===== src/rtl/pc_seq_pkg.sv =====
// Shared encodings and constants for the program-counter sequencer.
// The FSM state values are visible on state_o, so their encodings must not change.
package pc_seq_pkg;

    typedef enum logic [1:0] {
        S_FETCH   = 2'd0,
        S_DECODE  = 2'd1,
        S_RESOLVE = 2'd2,
        S_EXECUTE = 2'd3
    } state_t;

    localparam int PC_INCR      = 4;
    localparam int OFFSET_SHIFT = 2;

endpackage


===== src/rtl/branch_target_calc.sv =====
// Branch target adder: sign-extends a word offset, scales it to bytes and adds it to PC+4.
// Purely combinational; the result wraps modulo 2^word_size.
module branch_target_calc
    import pc_seq_pkg::*;
#(
    parameter int word_size = 32,
    parameter int OFFSET_W  = 16
) (
    input  logic [word_size-1:0] i_base,
    input  logic [OFFSET_W-1:0]  i_offset,
    output logic [word_size-1:0] o_target
);

    logic [word_size-1:0] w_offset_sext;
    logic [word_size-1:0] w_offset_bytes;

    assign w_offset_sext  = {{(word_size-OFFSET_W){i_offset[OFFSET_W-1]}}, i_offset};
    assign w_offset_bytes = w_offset_sext << OFFSET_SHIFT;
    assign o_target       = i_base + w_offset_bytes;

endmodule


===== src/rtl/pc_sequencer.sv =====
// Program counter owner for the multicycle CPU: fetch handshake, branch resolve, PC update.
// Optional branch statistics counters are built when BRANCH_STATS_EN is defined.
//
//   state     | meaning
//   ----------+-----------------------------------------------------------
//   S_FETCH   | fetch_req high, waiting for fetch_ack; pc stable
//   S_DECODE  | one cycle; branch target computed and registered
//   S_RESOLVE | one cycle; branch_eval high, pc <= target or pc+4
//   S_EXECUTE | waiting for instr_done, then pc <= pc+4
module pc_sequencer
    import pc_seq_pkg::*;
#(
    parameter int                   word_size = 32,
    parameter logic [word_size-1:0] RESET_PC  = '0,
    parameter int                   OFFSET_W  = 16
) (
    input  logic                 clk,
    input  logic                 reset,
    output logic                 fetch_req,
    input  logic                 fetch_ack,
    input  logic [OFFSET_W-1:0]  offset_in,
    input  logic                 is_branch,
    input  logic                 instr_done,
    output logic                 branch_eval,
    input  logic                 branch_taken,
    output logic [word_size-1:0] pc,
    output logic                 redirect,
    output logic [1:0]           state_o
`ifdef BRANCH_STATS_EN
   ,output logic [31:0]          br_count,
    output logic [31:0]          br_taken_count
`endif
);

    localparam logic [word_size-1:0] INCR = word_size'(PC_INCR);

    state_t                r_state;
    state_t                w_state_nxt;
    logic                  r_fetch_req;
    logic [word_size-1:0]  r_pc;
    logic [word_size-1:0]  r_pc_plus4;
    logic [word_size-1:0]  r_target;
    logic [OFFSET_W-1:0]   r_off_q;
    logic                  r_redirect;
    logic                  w_fetch_accept;
    logic                  w_branch_eval;
    logic [word_size-1:0]  w_target;

    // An ack only counts while our own request is up; stray or late acks are dropped.
    assign w_fetch_accept = (r_state == S_FETCH) && r_fetch_req && fetch_ack;

    branch_target_calc #(
        .word_size (word_size),
        .OFFSET_W  (OFFSET_W)
    ) u_target_calc (
        .i_base   (r_pc_plus4),
        .i_offset (r_off_q),
        .o_target (w_target)
    );

    always_comb begin
        w_state_nxt   = r_state;
        w_branch_eval = 1'b0;
        case (r_state)
            S_FETCH: begin
                if (w_fetch_accept) begin
                    w_state_nxt = S_DECODE;
                end
            end
            S_DECODE: begin
                if (is_branch) begin
                    w_state_nxt = S_RESOLVE;
                end else begin
                    w_state_nxt = S_EXECUTE;
                end
            end
            S_RESOLVE: begin
                w_branch_eval = 1'b1;
                w_state_nxt   = S_FETCH;
            end
            S_EXECUTE: begin
                if (instr_done) begin
                    w_state_nxt = S_FETCH;
                end
            end
            default: begin
                w_state_nxt = S_FETCH;
            end
        endcase
    end

    // is_branch / branch_taken / instr_done are only looked at inside their own state,
    // so an X on them elsewhere never reaches a register.
    always_ff @(posedge clk) begin
        if (reset) begin
            r_state     <= S_FETCH;
            r_fetch_req <= 1'b0;
            r_pc        <= RESET_PC;
            r_pc_plus4  <= '0;
            r_target    <= '0;
            r_off_q     <= '0;
            r_redirect  <= 1'b0;
        end else begin
            r_state     <= w_state_nxt;
            r_fetch_req <= (w_state_nxt == S_FETCH);
            r_redirect  <= 1'b0;
            if (w_fetch_accept) begin
                r_pc_plus4 <= r_pc + INCR;
                r_off_q    <= offset_in;
            end
            if (r_state == S_DECODE) begin
                r_target <= w_target;
            end
            if (r_state == S_RESOLVE) begin
                if (branch_taken) begin
                    r_pc       <= r_target;
                    r_redirect <= 1'b1;
                end else begin
                    r_pc <= r_pc_plus4;
                end
            end
            if ((r_state == S_EXECUTE) && instr_done) begin
                r_pc <= r_pc_plus4;
            end
        end
    end

`ifdef BRANCH_STATS_EN
    logic [31:0] r_br_count;
    logic [31:0] r_br_taken_count;

    always_ff @(posedge clk) begin
        if (reset) begin
            r_br_count       <= '0;
            r_br_taken_count <= '0;
        end else if (r_state == S_RESOLVE) begin
            r_br_count <= r_br_count + 32'd1;
            if (branch_taken) begin
                r_br_taken_count <= r_br_taken_count + 32'd1;
            end
        end
    end

    assign br_count       = r_br_count;
    assign br_taken_count = r_br_taken_count;
`endif

    assign fetch_req   = r_fetch_req;
    assign branch_eval = w_branch_eval;
    assign pc          = r_pc;
    assign redirect    = r_redirect;
    assign state_o     = r_state;

endmodule


===== config.mk =====
export PLATFORM = asap7
export DESIGN_NAME = pc_sequencer
export DESIGN_NICKNAME = d
export VERILOG_FILES = /design/src/rtl/pc_seq_pkg.sv /design/src/rtl/branch_target_calc.sv /design/src/rtl/pc_sequencer.sv
export SDC_FILE = /design/constraint.sdc
export NUM_CORES = 1
export LEC_CHECK = 0
export BUFFER_PORTS_ARGS = -buffer_cell BUFx2_ASAP7_75t_R
export CAP_MARGIN = 40
export CORE_MARGIN = 2
export CORE_UTILIZATION = 40
export CORNER = BC
export CTS_CLUSTER_SIZE = 12
export DETAILED_ROUTE_END_ITERATION = 10
export GPL_TIMING_DRIVEN = 0
export RECOVER_POWER = 100
export SYNTH_ARGS = -nofsm -noshare
export SYNTH_HDL_FRONTEND = slang
export SYNTH_SLANG_ARGS = --single-unit

===== constraint.sdc =====
# times in ps, capacitances in fF
create_clock -name clk -period 253 [get_ports clk]
set_input_delay 0 -clock clk [delete_from_list [all_inputs] [get_ports clk]]
set_output_delay 0 -clock clk [all_outputs]
set_load 1 [all_outputs]

* Word level (Yosys, flattened, before mapping)
Cells that the tools add are included.
** Storage, ports and cells
- Register bits after elaboration :: 116
- Input bits :: 22
** Cells by class
- Add/sub/neg operators :: 2
- Equal/unequal tests :: 3
- Mux-type cells :: 9
- Bitwise logic cells :: 1
- Reduce and logical (&&, ||, !) cells :: 7
** Operator list (number)
- $mux 32 :: 3
- $add 32x3->32 const B :: 1
- $add 32x32->32 :: 1
- $pmux 2 s4 :: 1
- $eq 2x2->1 const B :: 2
- $logic_not 2->1 :: 2
- $mux 2 :: 2
- $logic_and 1x1->1 :: 3
- $mux 1 :: 3
- $eq 2x1->1 const B :: 1
- $reduce_bool 2->1 :: 1
- $reduce_or 2->1 :: 1
- $not 1->1 :: 1

* Depth between registers and ports, before layout
Gate-level depths: netlist of the first run.
- Depth after elaboration :: 6
- Mapped depth :: 9
- Depth with buffers taken out :: 9

* Modules after synthesis
Synthesis of the first run repeated with hierarchy kept, for this count alone.
** Unflattened totals
- Cell total of the unflattened synthesis :: 818
- Area, all modules :: 104.524 um^2
** By module, submodules not included
- pc_sequencer :: instances 1, cells an instance 576, area an instance 77.274 um^2, sequential area each 33.826 um^2
- branch_target_calc :: instances 1, cells an instance 242, area an instance 27.250 um^2, sequential area each 0.000 um^2

* Least setup slack after synthesis of the first run
No wires, ideal clock.
- Kind :: reg2reg
- Start :: reg r_pc[6], in the netlist pc[6]
- End :: reg r_pc_plus4[31]
- Data arrival time :: 260.4 ps
- Required time :: 238.1 ps
- Setup slack :: -22.3 ps
- Cell stages (with the launch flop) :: 9
- Buffers on the path :: 1
- Clock period less this slack :: 275.3 ps
- Path through :: DFFHQNx1 > OR5x1 > OR5x1 > OR4x1 > BUFx6f > OR5x1 > XNOR2x1 > AO21x1 > AND2x4
** Between the ends
- Longest elaborated chain between the ends :: 1
** RTL lines
- from (decl) :: line pc_sequencer.sv:40 : logic [word_size-1:0] r_pc;
- from (signal assigned) :: line pc_sequencer.sv:116 : r_pc <= r_target;
- from (signal assigned) :: line pc_sequencer.sv:119 : r_pc <= r_pc_plus4;
- from (signal assigned) :: line pc_sequencer.sv:123 : r_pc <= r_pc_plus4;
- $add 32x3->32 :: line pc_sequencer.sv:108 : r_pc_plus4 <= r_pc + INCR;
- to (signal assigned) :: line pc_sequencer.sv:108
- to (decl) :: line pc_sequencer.sv:41 : logic [word_size-1:0] r_pc_plus4;
No other way between the ends.
A chain may end at the register's enable or synchronous reset.

* Worst setup path after layout of the first run
Ends and elaborated chain as after synthesis.

==> results of run 1 <==
layer usage:
metal	routed length, um	track usage	vias up	part of all wire
M7	0	0	-	0
M6	0	0	0	0
M5	56	0.0149	0	0.019
M4	254	0.0233	53	0.088
M3	1460	0.172	471	0.50
M2	1130	0.192	4877	0.39
M1	-	-	3309	-
path summary, 6_finish.rpt:
path | from | endpoint | depth (start not counted)
max | pc[6]$_SDFFE_PP0P_ | r_pc_plus4[31]$_SDFFE_PP0P_ | 8
min reg2reg | pc[0]$_SDFFE_PP0P_ | pc[0]$_SDFFE_PP0P_ | 1
min | offset_in[2] | r_off_q[2]$_SDFFE_PP0P_ | 6
max reg2reg | pc[6]$_SDFFE_PP0P_ | r_pc_plus4[31]$_SDFFE_PP0P_ | 8
area by class of cell:
class | count | area, um^2
fill | 1387 | 134
clock inverter | 5 | 0.467
timing repair buffer | 160 | 11.9
buffer | 67 | 5.04
multi-input combinational | 574 | 65.8
inverter | 71 | 3.13
sequential | 116 | 33.9
tap | 120 | 3.50
clock buffer | 25 | 6.14
tightest hold or removal path, delay by kind of cell:
| family | cells | cell delay [ps] |
|---|---|---|
| AO/OA/AOI/OAI | 1 | 21 |
| buffers and inverters | 5 | 59 |
through the flow:
stage	setup WS, ps	TNS (ps)	std cells
floorplan	-17.6	-37.8	828
global placement	-50.3	-414	1005
detailed placement	-51.3	-425	1005
CTS	-36.7	-238	1129
global route	-41.2	-298	1138
finish	-36.5	-239	1138
cells by family (layout without fill, tap and decap cells):
kind of cell / after synthesis / after routing / synth area share
and+or+nand+nor: 253 / 253 / 0.219
xor gates and xnor gates: 58 / 58 / 0.0867
AOI/OAI and AO/OA: 260 / 260 / 0.301
DFF: 116 / 116 / 0.314
adders and majority gates: 3 / 3 / 0.00434
buffers and inverters: 138 / 328 / 0.0749
cells in the mapped netlist, types with 16 or more instances:
cell / instances / area [um^2]
OAI21x1: 16 / 1.87
NAND2x1: 83 / 7.26
XNOR2x2: 34 / 5.45
OR3x1: 21 / 1.84
OA211x2: 82 / 9.56
AOI211x1: 39 / 6.82
AND3x1: 16 / 1.40
OA21x2: 21 / 2.14
AO21x1: 39 / 3.41
OR2x2: 32 / 2.80
NOR2x1: 23 / 2.01
AO32x1: 18 / 2.10
AND2x2: 27 / 2.36
INVx1: 71 / 3.11
XOR2x2: 22 / 3.53
DFFHQNx1: 116 / 33.8
AOI21x1: 16 / 1.87
BUFx2: 66 / 4.81
AND4x1: 16 / 1.63
state kept, by name, summed over array words and instances (netlist names):
name        cells
redirect        1
r_target       32
pc             32
state_o         2
r_off_q        16
fetch_req       1
r_pc_plus4     32
layout by cell type (no fill, tap or decap), drive strengths merged, types with 7 or more instances in the layout:
cell type and instances:
AO32 18, XNOR2 36, INV 76, AOI211 39, OA211 82, OR4 12
AND3 16, OA21 21, DFFHQN 116, XOR2 22, NOR2 23, OAI21 16
OA22 7, AND2 28, AOI21 16, AND4 16, NAND2 83, AO21 39
OR5 12, OR2 32, BUF 252, OR3 21
power by group through the flow:
stage / registers, mW / logic [mW] / clock network (mW)
after floorplan: 0.803 / 0.266 / 0
after global placement: 0.809 / 0.323 / 0
after detailed placement: 0.809 / 0.324 / 0
after CTS: 0.787 / 0.360 / 1.05
after global routing: 0.789 / 0.378 / 1.07
final: 0.787 / 0.363 / 1.05
repair_timing:
action                                  in CTS  in global routing
pin swaps                                   15                 16
hold endpoints to repair                    42                  1
hold buffers                                81                  1
gates resized for setup                      9                  7
setup buffers                               13                  8
endpoints found under the setup margin      25                 26
cloned                                       0                  0
==> run metrics, run 1 <==
final setup fails=12; number of remaining DRC errors=0; Clock Skew=7.25 ps; Clock Tree Buf Depth=2; vias per cell=around 7.7; Seq cells post-synth=116; clock latency at the later pin of the worst-skew pair=66 ps; max-cap viol count=0; unrepaired setup endpoints after global routing=true; nets=about 1,000; Port Buf Inserts=57; Max IR drop VDD=between 7000 and 8000 uV; Vert. Die Dim=20.4 um; Pwr Density=between 15,000 and 20,000 nW/um^2; total gr overflow=0; cts bufs inserted=17; delay-heaviest family, CP=simple AND/OR/NAND/NOR gates; mapped cell area=108 um^2; Final ANT Viol Nets=0; GPL Wtd Cong=approximately 0.58; Int Pwr=between 1.5 and 2 mW; CTS clk-pin slew, worst paths=13 ps; DR iter-0 viols=194; antenna cells=0; core region area=264 um^2; Net Sw Power=around 0.55 mW; fin area=between 100 and 150 um^2; final setup margin=-36.5 ps; Tot GR Track Use=0.0831; Flop pwr share=0.358; Hold WC Path Type=in -> reg; Critical Path Source Type=flip-flop; Final Hold Vio Count=0; Clock power frac=0.477; slowest stage delay, CP=approximately 50 ps; leak pwr=88.7 nW; area grow syn2layout=20.7%; pin count of the biggest net entering global routing=17; Worst Max-Slew Pin Slew=59.0 ps; full die area=416 um^2; normalized max-slew margin=0.815; Top Ports=59; HPWL after DPL=2100 um; Pwr Total=2.20 mW; Syn Nets=851; TritonRoute pass-1 iters=4; Critical Path RT=312 ps; worst path cell trace=OR5x1 > OR5x2 > OR4x1 > BUFx6f > OR5x1 > XNOR2x1 > AO21x1 > AND2x4; fmax=3450 MHz; Final Slew Violations=0; first-pass GRT wire length=4310 um; wirelength, routed=between 2000 and 3000 um; top_reg_cell synth=DFFHQNx1; sequential fraction of the synthesis area=0.314; share of cells above drive strength 1=0.492; CP max-delay cell=OR5x2; Row Count=60; fin util=0.492; Sw Ratio=0.252; Synth Instances=828; violated checks=negative setup slack; Mean Syn Cell Area=roughly 0.13 um^2; Starting Density=0.407; Setup Crit Path Kind=reg -> reg; Post-synth ARST share=0; Top cell by count, worst path=OR5x1; number of global-route vias before repair=7,700; CP max FO=7; r2r setup slk=-36 ps; CP endpoint kind=flip-flop; # clock sinks=116; Combinational Power Share=0.165; average wire per standard cell=2.55 um; dpl cell area=115 um^2; min cycle time layout=289 ps; Final period util=1.14; yosys warns=1; critical path arrival=348 ps; WP buf/inv=1; TritonCTS clock tree=done; Synth cell types=38; worst hold slack=2.62 ps; status=finished with violations; CTS root buf=BUFx4; H-tree Lvls=4; Die Wd=just over 20 um; via count=8,710
Power figures use the tool's default switching activity.
==> run 2, diff against run 1 <==
--- a/config.mk
+++ b/config.mk
@@ -7,12 +7,15 @@
 export LEC_CHECK = 0
 export BUFFER_PORTS_ARGS = -buffer_cell BUFx2_ASAP7_75t_R
 export CAP_MARGIN = 40
+export CELL_PAD_IN_SITES_DETAIL_PLACEMENT = 1
+export CELL_PAD_IN_SITES_GLOBAL_PLACEMENT = 2
 export CORE_MARGIN = 2
-export CORE_UTILIZATION = 40
+export CORE_UTILIZATION = 37
 export CORNER = BC
 export CTS_CLUSTER_SIZE = 12
 export DETAILED_ROUTE_END_ITERATION = 10
 export GPL_TIMING_DRIVEN = 0
+export PLACE_DENSITY_LB_ADDON = 0.1
 export RECOVER_POWER = 100
 export SYNTH_ARGS = -nofsm -noshare
 export SYNTH_HDL_FRONTEND = slang
==> run 2 against run 1 <==
Compared with the run above:
- largest power group unchanged
- the run still ends with negative setup slack unresolved
- final area fell by 0.10%
- critical path type unchanged
- combinational power barely moved
- critical endpoint unchanged
- core utilization fell by 3.4 points
==> run metrics, run 2 (same netlist as run 1, synthesis figures left out) <==
final setup fails=8 (-4); unrepaired setup endpoints after global routing=true; Max IR drop VDD=5150 uV (-30%); CP max FO=5 (-2); clock latency at the later pin of the worst-skew pair=66 ps (about the same); slowest stage delay, CP=45 ps (-4 ps); normalized max-slew margin=0.823 (+0.00735); fmax=3710 MHz (+7.3%); Flop pwr share=0.371 (+0.013); Port Buf Inserts=57 (unchanged); antenna cells=0 (unchanged); H-tree Lvls=4 (unchanged); via count=8,790 (+0.92%); Clock power frac=0.456 (-0.021); critical path arrival=327 ps (-22 ps); TritonCTS clock tree=done; Final period util=1.07 (-0.0780); Starting Density=0.379 (-0.0282); CTS root buf=BUFx4; max-cap viol count=0 (unchanged); Final ANT Viol Nets=0 (unchanged); Int Pwr=1.53 mW (-6.8%); Hold WC Path Type=in -> reg; number of global-route vias before repair=8,453 (+9.8%); cts bufs inserted=17 (unchanged); vias per cell=7.68 (+0.30%); Top cell by count, worst path=OR5x1; TritonRoute pass-1 iters=4 (unchanged); wirelength, routed=3320 um (+14%); full die area=443 um^2 (+6.5%); CP max-delay cell=DFFHQNx2; worst path cell trace=OR5x1 > OR5x2 > OR4x1 > BUFx6f > OR5x1 > XNOR2x1 > AO21x1 > AND2x4; violated checks=negative setup slack; Net Sw Power=0.584 mW (+5.4%); most common cell after layout, fill and taps aside=BUFx2; core region area=284 um^2 (+7.4%); Pwr Density=16,300 nW/um^2 (-3.6%); r2r setup slk=-17 ps (+20 ps); pre-CTS WS=-55.2 ps (-3.88 ps); Top Ports=59 (unchanged); pin count of the biggest net entering global routing=17 (unchanged); number of remaining DRC errors=0 (unchanged); Setup Crit Path Kind=reg -> reg; area grow syn2layout=20.6%; Combinational Power Share=0.173 (+0.008); Tot GR Track Use=0.0903 (+0.00719); leak pwr=88.2 nW (-0.55%); Final Hold Vio Count=0 (unchanged); Critical Path Source Type=flip-flop; fin area=130 um^2 (-0.10%); GPL Wtd Cong=0.577 (-0.88%); total gr overflow=0 (unchanged); commonest non-fill, non-tap cells in the layout=206 x BUFx2, 112 x DFFHQNx1, 83 x NAND2x1; first-pass GRT wire length=4900 um (+14%); Sw Ratio=0.276 (+0.0239); Vert. Die Dim=21.1 um (+3.2%); CP endpoint kind=flip-flop; Largest regs=pc (32), r_pc_plus4 (32), r_target (32); nets=1,031 (+0.097%); # clock sinks=116 (unchanged); final setup margin=-16.7 ps (+19.7 ps); Clock Tree Buf Depth=2 (unchanged); status=finished with violations; min cycle time layout=270 ps (-19.7 ps); dpl cell area=115 um^2 (+0.10%); Worst Max-Slew Pin Slew=56.7 ps (-2.35 ps); Critical Path RT=310 ps (-2 ps); Die Wd=21.1 um (+3.2%); average wire per standard cell=2.90 um (+14%); share of cells above drive strength 1=0.495 (+0.00247); HPWL after DPL=2380 um (+13%); CTS clk-pin slew, worst paths=15 ps (+2 ps); Final Slew Violations=0 (unchanged); Row Count=62 (+3.3%); DR iter-0 viols=141 (-27%); Clock Skew=7.23 ps (-0.0155 ps)
## run 2: worst paths after layout
kind,endpoint,from,depth (start not counted)
max,r_pc_plus4[31]$_SDFFE_PP0P_,pc[2]$_SDFFE_PP0P_,8
min,r_off_q[9]$_SDFFE_PP0P_,offset_in[9],6
max reg2reg,r_pc_plus4[31]$_SDFFE_PP0P_,pc[2]$_SDFFE_PP0P_,8
min reg2reg,pc[0]$_SDFFE_PP0P_,pc[0]$_SDFFE_PP0P_,1
## run 2: critical path, delay by kind of cell, from the launching register on
kind	cells	cell delay [ps]
buffers and inverters	1	15
and+or+nand+nor	5	161
DFF	1	45
xor gates and xnor gates	1	19
AOI/OAI and AO/OA	1	17
## run 2: cell type report
cell class / count / area, um^2
fillers: 1850 / 154
plain buffers: 67 / 5.07
flip-flops and latches: 116 / 33.9
clock inverters: 9 / 1.11
well taps: 124 / 3.62
clock buffers: 23 / 5.15
repair buffers: 161 / 12.0
multi-input cells: 574 / 65.8
inverters: 71 / 3.15
## run 2: per-layer routing
metal | vias to the layer above | GRT usage | routed length, um
M1 | 3312 | - | -
M2 | 5021 | 0.200 | 1350
M3 | 380 | 0.196 | 1700
M4 | 77 | 0.0177 | 184
M5 | 0 | 0.0202 | 83
M6 | 0 | 0 | 0
M7 | - | 0 | 0
## run 2: through the flow
step	hold WS [ps]	TNS, ps	total power, mW	util	instances
final	2.43	-57.3	2.12	0.457	1145
after global routing	0.445	-116	2.17	0.457	1145
after CTS	0.492	-118	2.13	0.455	1140
after detailed placement	15.5	-467	1.14	0.406	1009
after global placement	15.1	-445	1.14	0.406	1009
after floorplan	-0.538	-37.8	1.07	-	828
## run 2: power groups by stage
stage / registers, mW / logic (mW) / clock network [mW]
2_1_floorplan: 0.803 / 0.266 / 0
3_3_place_gp: 0.809 / 0.327 / 0
3_5_place_dp: 0.810 / 0.328 / 0
4_1_cts: 0.787 / 0.365 / 0.975
5_1_grt: 0.789 / 0.383 / 0.997
6_report: 0.787 / 0.366 / 0.965
## run 2: what timing repair did
item	4_1_cts	5_1_grt
setup buffers	18	5
pin swaps	11	18
setup endpoints to repair	26	25
endpoints found under the hold margin	45	0
hold buffers	81	0
resized for setup	11	8
==> run 3, diff against run 2 <==
--- a/config.mk
+++ b/config.mk
@@ -17,6 +17,7 @@
 export GPL_TIMING_DRIVEN = 0
 export PLACE_DENSITY_LB_ADDON = 0.1
 export RECOVER_POWER = 100
+export REMOVE_ABC_BUFFERS = 1
 export SYNTH_ARGS = -nofsm -noshare
 export SYNTH_HDL_FRONTEND = slang
 export SYNTH_SLANG_ARGS = --single-unit
==> run 3 against run 2 <==
Compared with the run above:
- the flow still finishes with violations (negative setup slack)
- critical path depth is 1 lower
- maximum frequency down 4.8%
- first-iteration DRC count shrank 4.3%
- power fell by 4.3%
- flip-flop and latch count unchanged
- largest cell class unchanged
==> run metrics, run 3 (same netlist as run 1, synthesis figures left out) <==
HPWL after DPL=1940 um (-18%); Clock Skew=4.57 ps (-2.66 ps); clock latency at the later pin of the worst-skew pair=63 ps (-2 ps); first-pass GRT wire length=4340 um (-11%); final setup fails=12 (+4); unrepaired setup endpoints after global routing=true; final setup margin=-30.3 ps (-13.6 ps); DR WL M4=137 um (-26%); r2r setup slk=-30 ps (-14 ps); vias per cell=7.54 (-1.7%); average wire per standard cell=2.58 um (-11%); CTS root buf=BUFx4; CP endpoint kind=flip-flop; M2 wire length=1190 um (-12%); Port Buf Inserts=58 (+1.8%); Vert. Die Dim=21.1 um (unchanged); Hold WC Path Type=in -> reg; Row Count=62 (unchanged); area grow syn2layout=18.7%; CP max-delay cell=OR5x2; commonest non-fill, non-tap cells in the layout=142 x BUFx2, 108 x DFFHQNx1, 82 x NAND2x1, 82 x OA211x2, 69 x INVx1; CP max FO=7 (+2); nets=985 (-4.5%); core region area=284 um^2 (unchanged); Tot GR Track Use=0.0775 (-0.0128); Top Ports=59 (unchanged); worst hold slack=1.30 ps (-1.12 ps); Final ANT Viol Nets=0 (unchanged); Critical Path Source Type=flip-flop; TritonRoute pass-1 iters=4 (unchanged); violated checks=negative setup slack; slowest stage delay, CP=51 ps (+6 ps); Starting Density=0.379 (unchanged); status=finished with violations; wirelength, routed=2830 um (-15%); leak pwr=88.5 nW (+0.33%); normalized max-slew margin=0.586 (-0.237); min cycle time layout=283 ps (+13.6 ps); number of global-route vias before repair=8,138 (-3.7%); H-tree Lvls=4 (unchanged); cts bufs inserted=17 (unchanged); Critical Path RT=311 ps (about the same); fill count=1,824 (-1.4%); share of cells above drive strength 1=0.478 (-0.0167); # clock sinks=116 (unchanged); Final Hold Vio Count=0 (unchanged); CTS clk-pin slew, worst paths=12 ps (-3 ps); Pwr Total=2.03 mW (-4.3%); TritonCTS clock tree=done; via count=8,291 (-5.7%); DR WL M3=1460 um (-14%); full die area=443 um^2 (unchanged); fmax=3530 MHz (-4.8%); pin count of the biggest net entering global routing=33 (+16); total gr overflow=0 (unchanged); Clock Tree Buf Depth=2 (unchanged); DR iter-0 viols=135 (-4.3%); number of remaining DRC errors=0 (unchanged); Setup Crit Path Kind=reg -> reg; most common cell after layout, fill and taps aside=BUFx2; Die Wd=21.1 um (unchanged); Max IR drop VDD=5430 uV (+5.6%); antenna cells=0 (unchanged); Pwr Density=15,900 nW/um^2 (-2.8%); Final period util=1.12 (+0.0537); critical path arrival=341 ps (+15 ps); Final Slew Violations=0 (unchanged); max-cap viol count=0 (unchanged); worst path cell trace=OR5x1 > OR5x2 > OR4x2 > BUFx3 > OR3x1 > AO21x1 > OA211x2; Worst Max-Slew Pin Slew=132 ps (+75.8 ps); GPL Wtd Cong=0.566 (-1.9%); Largest regs=pc (32), r_pc_plus4 (32), r_target (32)
## run 3: layer usage
layer  up-vias  part of all wire  GRT usage
M1        3221                 -          -
M2        4751              0.42      0.170
M3         273              0.51      0.169
M4          46             0.048     0.0189
M5           0             0.018     0.0144
M6           0                 0          0
M7           -                 0          0
## run 3: critical path, delay by kind of cell (launching register included)
| kind | cells | cell delay, ps |
|---|---|---|
| buffers and inverters | 1 | 21 |
| DFF | 1 | 42 |
| and+or+nand+nor | 4 | 167 |
| AOI/OAI and AO/OA | 2 | 43 |
## run 3: per-stage QoR
step | utilization | setup TNS [ps] | setup slack [ps] | instances | cell area (um^2)
finish | 0.450 | -248 | -30.3 | 1099 | 128
global route | 0.450 | -351 | -33.5 | 1099 | 128
CTS | 0.448 | -259 | -30.7 | 1089 | 127
detailed placement | 0.401 | -794 | -67.6 | 955 | 114
global placement | 0.389 | -10975 | -157 | 943 | 110
floorplan | - | -1335 | -109 | 761 | 103
## run 3: report_power, final
group / internal, mW / total [mW] / leakage [nW] / switching, mW
clock: 0.519 / 0.877 / 5.06 / 0.358
sequential: 0.752 / 0.798 / 19.4 / 0.0464
combinational: 0.187 / 0.351 / 64.1 / 0.164
total: 1.46 / 2.03 / 88.5 / 0.569
## run 3: what timing repair did
item,4_1_cts,5_1_grt
gates cloned,0,0
hold buffers,79,1
resized for setup,14,5
hold endpoints to repair,56,1
setup buffers,23,9
setup endpoints to repair,36,27
pin swaps,11,13
## run 3: worst paths after layout
path                  startpoint                          end  cells after the start
min                        reset          pc[22]$_SDFFE_PP0P_                      6
max reg2reg   pc[6]$_SDFFE_PP0P_  r_pc_plus4[21]$_SDFFE_PP0P_                      7
max           pc[6]$_SDFFE_PP0P_  r_pc_plus4[21]$_SDFFE_PP0P_                      7
min reg2reg  pc[31]$_SDFFE_PP0P_          pc[31]$_SDFFE_PP0P_                      1
## run 3: layout make-up
class	instances	area (um^2)	share of cell area
clock buffer	21	4.39	0.0344
clock inverter	11	1.08	0.00845
inverter	71	3.13	0.0245
multi-input combinational	574	65.9	0.516
sequential	116	33.9	0.266
tap	124	3.62	0.0283
timing repair buffer	182	15.7	0.123
